## src/rtl/shift_sequencer.sv

```systemverilog
// shift_sequencer: multi-cycle SLL/SRL/SRA, one bit position per clock.
module shift_sequencer #(
    parameter int WIDTH = 32
) (
    input  logic             clk,
    input  logic             rst_n,
    input  logic             start,
    input  logic [1:0]       op,
    input  logic [4:0]       shamt,
    input  logic [WIDTH-1:0] operand,
    input  logic             flush,
    output logic             busy,
    output logic             done,
    output logic [WIDTH-1:0] result,
    output logic             err
);
    typedef enum logic [1:0] {IDLE, SHIFT, DONE} state_t;
    localparam logic [1:0] OP_SLL = 2'd0;
    localparam logic [1:0] OP_SRA = 2'd2;
    localparam logic [1:0] OP_ILL = 2'd3;

    state_t            state_q, state_d;
    logic [4:0]        cnt_q, cnt_d;
    logic [1:0]        op_q, op_d;
    logic [WIDTH-1:0]  work_q, work_d, result_q, result_d, shifted;
    logic              err_q, err_d, accept;

    always_comb begin
        state_d  = state_q;
        cnt_d    = cnt_q;
        op_d     = op_q;
        work_d   = work_q;
        result_d = result_q;
        err_d    = err_q;
        accept   = start && !flush && state_q != SHIFT;
        shifted  = op_q == OP_SLL ? {work_q[WIDTH-2:0], 1'b0}
                                  : {op_q == OP_SRA && work_q[WIDTH-1], work_q[WIDTH-1:1]};
        if (flush) begin
            state_d = IDLE;
            cnt_d   = '0;
        end else if (accept) begin
            work_d  = operand;
            cnt_d   = shamt;
            op_d    = op;
            err_d   = op == OP_ILL;
            // Illegal ops and zero shifts complete immediately with the operand.
            if (op == OP_ILL || shamt == '0) begin
                state_d  = DONE;
                result_d = operand;
            end else begin
                state_d = SHIFT;
            end
        end else if (state_q == SHIFT) begin
            work_d = shifted;
            cnt_d  = cnt_q - 5'd1;
            if (cnt_q == 5'd1) begin
                result_d = shifted;
                state_d  = DONE;
            end
        end else if (state_q == DONE) begin
            state_d = IDLE;
        end
    end

    always_ff @(posedge clk or negedge rst_n) begin
        if (!rst_n) begin
            state_q  <= IDLE;
            cnt_q    <= '0;
            op_q     <= '0;
            work_q   <= '0;
            result_q <= '0;
            err_q    <= 1'b0;
        end else begin
            state_q  <= state_d;
            cnt_q    <= cnt_d;
            op_q     <= op_d;
            work_q   <= work_d;
            result_q <= result_d;
            err_q    <= err_d;
        end
    end

    assign busy   = state_q == SHIFT;
    assign done   = state_q == DONE;
    assign result = result_q;
    assign err    = err_q;
endmodule

```

## config.mk

```make
export PLATFORM = ihp-sg13g2
export DESIGN_NAME = shift_sequencer
export DESIGN_NICKNAME = d
export VERILOG_FILES = /design/src/rtl/shift_sequencer.sv
export SDC_FILE = /design/constraint.sdc
export NUM_CORES = 1
export LEC_CHECK = 0
export ABC_CLOCK_PERIOD_IN_PS = 1800
export BUFFER_PORTS_ARGS = -buffer_cell sg13g2_buf_1
export CAP_MARGIN = 20
export CORE_UTILIZATION = 50
export CTS_BUF_LIST = sg13g2_buf_4
export DETAILED_ROUTE_END_ITERATION = 12
export GPL_ROUTABILITY_DRIVEN = 0
export GPL_TIMING_DRIVEN = 0
export PLACE_DENSITY = 0.74
export SLEW_MARGIN = 20
export SYNTH_ARGS = -nofsm -noshare
export SYNTH_HDL_FRONTEND = slang
export SYNTH_SLANG_ARGS = --single-unit
```

## constraint.sdc

```tcl
create_clock -name clk -period 1.8 [get_ports clk]
set_clock_uncertainty 0.1 [all_clocks]
set_input_delay 0.18 -clock clk [delete_from_list [all_inputs] [get_ports clk]]
set_output_delay 0.18 -clock clk [all_outputs]
set_load 0.005 [all_outputs]
```

==> results of run 1 <==
## worst min-delay path: cells and delay by family
| kind | cells | cell delay (ns) |
|---|---|---|
| AOI/OAI and AO/OA | 2 | 0.14 |
| buffers and inverters | 1 | 0.08 |
## final cells by class
cell class | count | area, µm² | area share [%]
Multi-Input combinational cell | 184 | 2879 | 36.58
Clock buffer | 17 | 246.8 | 3.134
Sequential cell | 74 | 3625 | 46.05
Inverter | 5 | 39.92 | 0.5070
Timing Repair Buffer | 104 | 774.7 | 9.841
Clock inverter | 6 | 32.66 | 0.4148
Buffer | 14 | 274.0 | 3.480
## cell usage after synthesis, drive strengths merged
master	instances	area [µm²]
nor3	4	36.29
or2	2	18.14
nor2	11	87.09
nor4	2	32.66
or3	1	12.70
a221oi	3	43.55
o21ai	5	45.36
nor2b	3	27.22
and2	2	18.14
and4	1	14.52
mux2	129	2341
nand2	5	36.29
buf	14	274.0
a22oi	2	21.70
a21o	1	12.70
dfrbpq	74	3625
a21oi	7	68.95
and3	1	12.70
inv	5	39.92
nand2b	5	50.80
## registers in the layout, indices dropped and copies added (netlist names)
register,cells
result,32
work_q,32
cnt_q,5
op_q,2
state_q,2
err,1
## power groups by stage
stage | combinational (µW) | clock [µW] | sequential (µW)
3_3_place_gp | 1370 | 0 | 3500
4_1_cts | 1430 | 749 | 3490
2_1_floorplan | 1000 | 0 | 3430
6_report | 1400 | 738 | 3480
3_5_place_dp | 1410 | 0 | 3520
5_1_grt | 1550 | 824 | 3550
## repair_timing
item                                    4_1_cts  5_1_grt
hold buffers                                  1        1
resized for setup                             1        0
endpoints found under the hold margin         1        1
endpoints found under the setup margin       11        0
setup buffers                                 0        0
## cell families (layout without fill, tap and decap cells)
group	after synthesis	in the layout	synth area share [%]
multiplexers	129	129	34.33
AND/OR/NAND/NOR	37	37	5.083
flip-flops	74	74	53.17
AO/OA/AOI/OAI	18	18	2.820
buffers and inverters	19	146	4.604
## routing by layer
metal   up-vias  track usage, %  part of all wire, %
Metal2     1160           18.91                   54
Metal3        3           11.68                   46
Metal5        -               0                    0
Metal1     1322               -                    -
Metal4        0               0                 0.18
## path summary, 6_finish.rpt
| path | cells past startpoint | startpoint | end | slack [ns] |
|---|---|---|---|---|
| worst max-delay path | 9 | state_q[0]$_DFFE_PN0P_ | work_q[5]$_DFFE_PN0P_ | 0.13 |
| worst min-delay path | 3 | shamt[3] | cnt_q[3]$_DFFE_PN0P_ | 0.03 |
| worst max register to register | 9 | state_q[0]$_DFFE_PN0P_ | work_q[5]$_DFFE_PN0P_ | 0.13 |
| worst min register to register | 2 | err$_DFFE_PN0P_ | err$_DFFE_PN0P_ | 0.19 |
| max in group asynchronous | 4 | rst_n | work_q[28]$_DFFE_PN0P_ | 0.86 |
| min in group asynchronous | 2 | rst_n | work_q[31]$_DFFE_PN0P_ | 0.19 |
## per-stage QoR
stage / setup TNS, ns / hold WS, ns
after global routing: 0 / 0.01631
after detailed placement: -1.840 / 0.1812
after global placement: -37.22 / 0.1730
after CTS: 0 / 0.01280
after floorplan: 0 / 0.1327
final: 0 / 0.03045
## layout by cell type, fill, tap and decap left out, types with 3 or more instances in the layout
cell      synthesis  final
nor2_1            9      9
nor3_1            4      4
mux2_1          129    129
nor2b_1           3      3
nand2b_1          4      4
buf_4             1     18
nand2_1           5      5
a21oi_1           6      6
buf_1             2    103
o21ai_1           5      5
inv_1             4     10
dfrbpq_1         74     74
a221oi_1          3      3
buf_8            10     10
==> results by group, run 1 <==
Run status
  – Status: finished with violations
  – Failing checks: fanout limit

Route
  – Metal3 wire length: 5515 µm
  – Pre-Repair DR Iteration Count: 4
  – Total routed wirelength: 12120 µm
  – Routed WL per cell: 29.99 µm
  – Via count: 2485
  – Metal4 Routed Length: 22 µm
  – Routed length on Metal2: 6578 µm
  – Via density per instance: 6.151
  – # DRC: 0
  – Routed Antenna Nets: 0
  – Initial drt markers: 95

Pwr
  – Flop pwr share: 61.9%
  – Combinational fraction of design power: 25.0%
  – Pwr dens: 713.8 mW/mm²
  – Peak VDD IR: 7124 µV
  – Switching pwr: 1168 µW
  – Internal Pwr Total: 4451 µW
  – Clock share of power: 13.1%
  – Power Total: 5620 µW
  – LEAKAGE: 0.3802 µW
  – Switch share: 20.79%

Placement
  – PortBufs: 77
  – Place WS: -0.07120 ns
  – Placed cell count: 379
  – Final HPWL DP: 9469 µm
  – Area after DPL: 0.007559 mm²

CTS
  – Clk slew on worst S/H paths: 0.05 ns
  – Htree depth: 4
  – Num Clock Sinks: 74
  – CTS tree: built
  – Root Driver: buf_4
  – Total CTS buffers: 17
  – Clock Path Buffers: 2
  – Worst skew pair latency: 0.29 ns

Worst hold path
  – Hold Crit Class: in -> reg

Timing
  – Final setup vio count: 0
  – Fin crit period: 1.669 ns
  – Worst Tran Pin Value: 0.2592 ns
  – Tcrit/Tclk final: 92.70%
  – Setup ws final: 0.1315 ns
  – Pins over their fanout limit: 1
  – Fmax: 599.3 MHz
  – RSZ-0062 raised after global routing: false
  – Slew Viols, Final: 0
  – Final Hold Viols: 0
  – Max-Slew Margin vs Limit: 89.66%

Yosys
  – Synth Net Count: 320
  – Post-synthesis sequential area ratio: 53.17%
  – Netlist cell types: 28
  – Mapped Area: 0.006819 mm²
  – Cell count after synthesis: 277
  – Mean post-synth cell area: 24.62 µm²
  – Register bit total from synthesis: 74
  – Synth warn: 1

Layout
  – Final nets: 443
  – Fraction of layout cells with a size suffix above 1: 8.911%
  – Non-filler instance count after layout: 404
  – Area Overhead vs Synth: 15.46%
  – Fillers: 674
  – Diode count: 0
  – Finished Core Util: 59.77%
  – Finished layout cell area: 0.007873 mm²

Floorplanning
  – DIE AREA: 0.02304 mm²
  – I/O pin count: 78
  – Die height: 151.8 µm
  – Initial core utilization: 51.76%
  – Die extent in x: 151.8 µm
  – N_taps: 0
  – Core Area: 0.01317 mm²
  – Num rows: 30

GRT
  – First-pass GRT wire length: 18950 µm
  – Gr ovfl total: 0
  – Largest net degree at the start of global routing: 17
  – Antenna violations before repair: 0
  – Vias in the first global route: 2803
  – Total track usage: 7.426%

Setup path
  – Critical Path RT: 1.87 ns
  – Worst path cell trace: nand2b_2 -> buf_8 -> nand2b_1 -> buf_4 -> buf_2 -> buf_8 -> buf_1 -> mux2_1 -> mux2_1
  – Worst Path Max Fanout: 8
  – Startpoint types: flop
  – Crit end category: flop
  – Worst path top cell family by delay: buffers and inverters
  – Crit path buf inv count: 5
  – Worst path slowest cell: dfrbpq_1
  – Slowest stage delay, CP: 0.26 ns
  – Crit Path Class: reg -> reg
  – Crit path DAT: 1.74 ns

Job
  – Max Cap Viol: 0
Power figures use the tool's default switching activity.
==> inputs of run 2 (changes only) <==
BUFFER_PORTS_ARGS = -buffer_cell sg13g2_buf_2   (was -buffer_cell sg13g2_buf_1)
==> results by group, run 2 (synthesized netlist as in run 1, its figures left out) <==
Timing
  – Slew Viols, Final: 0
  – Fmax: 608.7 MHz
  – Fin crit period: 1.643 ns
  – Max-Slew Margin vs Limit: 87.67%
  – Setup TNS: 0 ns
  – Tcrit/Tclk final: 91.28%
  – RSZ-0062 raised after global routing: false
  – Final Hold Viols: 0
  – Pins over their fanout limit: 1
  – Worst Tran Pin Value: 0.3090 ns
  – Final setup vio count: 0

Placement
  – PortBufs: 77
  – Area after DPL: 0.007691 mm²
  – Placed cell count: 378
  – Final HPWL DP: 9517 µm

Floorplanning
  – N_taps: 0
  – Die extent in x: 151.8 µm
  – I/O pin count: 78
  – Die height: 151.8 µm
  – Num rows: 30
  – DIE AREA: 0.02304 mm²
  – Initial core utilization: 51.76%
  – Core Area: 0.01317 mm²

Setup path
  – Worst reg2reg path depth: 9
  – Worst Path Max Fanout: 8
  – Reg2reg start: state_q[0]$_DFFE_PN0P_
  – Crit path DAT: 1.72 ns
  – Critical Path RT: 1.87 ns
  – CP endpoint: result[2]$_DFFE_PN0P_
  – Worst reg2reg endpoint: result[2]$_DFFE_PN0P_
  – Crit end category: flop
  – Crit Path Class: reg -> reg
  – Critical path origin: state_q[0]$_DFFE_PN0P_
  – Reg2Reg Setup Slack: 0.16 ns
  – Startpoint types: flop

Route
  – Routed Antenna Nets: 0
  – Pre-Repair DR Iteration Count: 4
  – Routed WL per cell: 30.16 µm
  – Initial drt markers: 114
  – Via count: 2496
  – # DRC: 0
  – Via density per instance: 6.178
  – Routed length on Metal2: 6586 µm
  – Uppermost layer routed: Metal4
  – Total routed wirelength: 12180 µm
  – Metal4 Routed Length: 199 µm
  – Metal3 wire length: 5398 µm

Layout
  – Fraction of layout cells with a size suffix above 1: 27.97%
  – Finished Core Util: 60.90%
  – Area Overhead vs Synth: 17.64%
  – Diode count: 0
  – Fillers: 648
  – Most frequent cells in the layout: mux2_1 (129), buf_2 (79), dfrbpq_1 (74)
  – Finished layout cell area: 0.008021 mm²
  – Non-filler instance count after layout: 404
  – Commonest non-fill, non-tap cell in the layout: mux2_1
  – Final nets: 443

Pwr
  – Peak VDD IR: 8267 µV
  – Power Total: 5688 µW
  – Pwr dens: 709.1 mW/mm²
  – LEAKAGE: 0.3814 µW

CTS
  – Worst skew pair latency: 0.29 ns
  – Clock Path Buffers: 2
  – Root Driver: buf_4
  – Total CTS buffers: 17
  – Num Clock Sinks: 74
  – Clk slew on worst S/H paths: 0.05 ns
  – Htree depth: 4
  – CTS tree: built

Worst hold path
  – Hold Crit Class: in -> reg
  – Min-delay src: flush
  – WHS Path Cells: 3

Job
  – Max Cap Viol: 0

GRT
  – Antenna violations before repair: 0
  – Gr ovfl total: 0
  – Largest net degree at the start of global routing: 17
  – Vias in the first global route: 2835
  – First-pass GRT wire length: 19450 µm
  – Total track usage: 7.528%

Run status
  – Status: finished with violations
  – Failing checks: fanout limit
[run 2: area by class of cell]
cell class	count	area, µm²	area share (%)
multi-input cells	184	2879	35.90
clock inverters	6	32.66	0.4071
flip-flops and latches	74	3625	45.19
clock buffers	17	246.8	3.076
plain buffers	14	274.0	3.416
inverters	5	39.92	0.4976
repair buffers	104	923.5	11.51
[run 2: where the power goes]
group / switching, µW / internal [µW]
combinational: 494 / 981
clock: 375 / 353
sequential: 290 / 3190
total: 1160 / 4530
[run 2: critical path, cell delays in order (launching register included)]
cell      delay [ns]
dfrbpq_1        0.25
nand2b_2        0.08
buf_8           0.10
nand2b_1        0.04
buf_4           0.09
buf_2           0.17
buf_8           0.12
buf_1           0.21
mux2_1          0.23
mux2_1          0.12
[run 2: per-layer routing]
layer	vias up	global-route usage, %
Metal5	-	0
Metal1	1318	-
Metal3	29	11.90
Metal4	0	0
Metal2	1149	19.09
[run 2: through the flow]
stage	worst slack [ns]	hold slack, ns
after global placement	0.3374	0.1742
after detailed placement	0.02388	0.1835
after global routing	0.03966	0.01761
after CTS	0.008441	0.008623
after floorplan	0.6728	0.1327
final	0.1570	0.02083
[run 2: worst min-delay path by stage]
stage,end,slack (ns)
floorplan,cnt_q[2]$_DFFE_PN0P_,0.13
global placement,err$_DFFE_PN0P_,0.17
detailed placement,err$_DFFE_PN0P_,0.18
CTS,cnt_q[4]$_DFFE_PN0P_,0.009
global route,cnt_q[4]$_DFFE_PN0P_,0.02
finish,cnt_q[4]$_DFFE_PN0P_,0.02
[run 2: repair_timing]
item / in CTS / in global routing
hold endpoints to repair: 6 / 0
hold buffers: 3 / 0
setup endpoints to repair: 0 / 40
setup buffers: 0 / 0
gates resized for setup: 0 / 1
==> inputs of run 3 (changes only) <==
GPL_TIMING_DRIVEN = not set   (was 0)
HOLD_SLACK_MARGIN = 0.02   (was not set)
==> results by group, run 3 (synthesized netlist as in run 1, its figures left out) <==
Run status
  – Status: finished with violations
  – Failing checks: fanout limit

Pwr
  – LEAKAGE: 0.3793 µW
  – Peak VDD IR: 5611 µV
  – Pwr dens: 715.2 mW/mm²

CTS
  – Htree depth: 4
  – Clock Path Buffers: 2
  – Total CTS buffers: 17
  – Clk slew on worst S/H paths: 0.04 ns
  – Worst skew pair latency: 0.28 ns
  – Num Clock Sinks: 74
  – Root Driver: buf_4
  – CTS tree: built

Floorplanning
  – Die height: 151.8 µm
  – Num rows: 30
  – Die extent in x: 151.8 µm
  – Core Area: 0.01317 mm²
  – N_taps: 0
  – DIE AREA: 0.02304 mm²
  – Initial core utilization: 51.76%
  – I/O pin count: 78

GRT
  – Largest net degree at the start of global routing: 17
  – Total track usage: 7.136%
  – Antenna violations before repair: 0
  – First-pass GRT wire length: 18620 µm
  – Vias in the first global route: 2816
  – Gr ovfl total: 0

Setup path
  – Reg2Reg Setup Slack: 0.30 ns
  – Critical Path RT: 1.86 ns
  – Crit Path Class: in -> reg
  – Worst reg2reg path depth: 5
  – Worst Path Max Fanout: 8
  – Worst reg2reg endpoint: work_q[9]$_DFFE_PN0P_
  – Worst path cell trace: dlygate4sd3_1 -> buf_2 -> nand2b_1 -> nand2b_1 -> buf_1 -> mux2_1 -> mux2_1
  – Startpoint types: input port
  – Reg2reg start: state_q[0]$_DFFE_PN0P_
  – Crit path DAT: 1.57 ns
  – Crit end category: flop
  – Slowest stage delay, CP: 0.36 ns
  – Worst path slowest cell: dlygate4sd3_1

Layout
  – Fraction of layout cells with a size suffix above 1: 25.55%
  – Storage element area: 0.003625 mm²
  – Finished layout cell area: 0.007920 mm²
  – Area Overhead vs Synth: 16.15%
  – Non-filler instance count after layout: 407
  – Commonest non-fill, non-tap cell in the layout: mux2_1
  – Final nets: 446
  – Fillers: 670
  – Area of the multi-input gates: 0.002879 mm²
  – Most frequent cells in the layout: mux2_1 (129), buf_2 (78), dfrbpq_1 (74)
  – Diode count: 0

Timing
  – Setup TNS: 0 ns
  – Worst Tran Pin Value: 0.2581 ns
  – Max-Slew Margin vs Limit: 89.71%
  – Tcrit/Tclk final: 83.73%
  – RSZ-0062 raised after global routing: false
  – Slew Viols, Final: 0
  – Final Hold Viols: 0
  – Fin crit period: 1.507 ns
  – Fmax: 663.5 MHz
  – Pins over their fanout limit: 1
  – Final setup vio count: 0

Route
  – Via density per instance: 6.012
  – Via count: 2447
  – Routed Antenna Nets: 0
  – Initial drt markers: 117
  – # DRC: 0
  – Pre-Repair DR Iteration Count: 4
  – Routed WL per cell: 28.79 µm
  – Total routed wirelength: 11720 µm

Worst hold path
  – Min-delay src: shamt[2]
  – WHS Path Cells: 3
  – Hold Crit Class: in -> reg
  – Hold endpoint: cnt_q[2]$_DFFE_PN0P_

Placement
  – Area after DPL: 0.007575 mm²
  – Placed cell count: 380
  – Final HPWL DP: 9156 µm
  – PortBufs: 77

Job
  – Max Cap Viol: 0
run 3: layout make-up:
class	instances	area share, %
timing repair buffer	121	13.84
multi-input combinational	184	36.36
clock buffer	17	3.116
clock inverter	6	0.4124
inverter	5	0.5040
sequential	74	45.77
run 3: how the worst max path moves through the flow:
stage / from / end / cells after the start
2_1_floorplan: state_q[0]$_DFFE_PN0P_ / result[0]$_DFFE_PN0P_ / 7
3_3_place_gp: state_q[0]$_DFFE_PN0P_ / result[8]$_DFFE_PN0P_ / 5
3_5_place_dp: state_q[0]$_DFFE_PN0P_ / work_q[10]$_DFFE_PN0P_ / 5
4_1_cts: state_q[0]$_DFFE_PN0P_ / work_q[10]$_DFFE_PN0P_ / 5
5_1_grt: state_q[0]$_DFFE_PN0P_ / result[23]$_DFFE_PN0P_ / 5
6_report: flush / work_q[9]$_DFFE_PN0P_ / 7
run 3: what timing repair did:
action                                 4_1_cts  5_1_grt
setup buffers                                0        0
resized for setup                            0        0
hold buffers                                 4        0
endpoints found under the hold margin        9        0
run 3: metal layers:
layer,global-route usage [%],wire [µm],vias to the layer above
Metal1,-,-,1312
Metal5,0,0,-
Metal2,17.43,6141,1100
Metal4,0,178,0
Metal3,11.78,5399,35
run 3: worst max-delay path, delay by kind of cell:
family                 cells  cell delay [ns]
buffers and inverters      3             0.72
muxes                      2             0.31
and+or+nand+nor            2             0.36
run 3: power by group:
group	internal (µW)	switching [µW]
clock network	353	369
registers	3190	300
logic	963	484
run 3: stage by stage:
step / hold slack (ns) / power (µW) / setup slack [ns] / utilization, %
after CTS: 0.02178 / 5722 / 0.3002 / 60.12
after global routing: 0.02085 / 5976 / 0.1948 / 60.12
after global placement: 0.1745 / 4956 / 0.3796 / 57.45
final: 0.03394 / 5664 / 0.2929 / 60.12
after floorplan: 0.1327 / 4439 / 0.6728 / -
after detailed placement: 0.1825 / 4986 / 0.3286 / 57.51
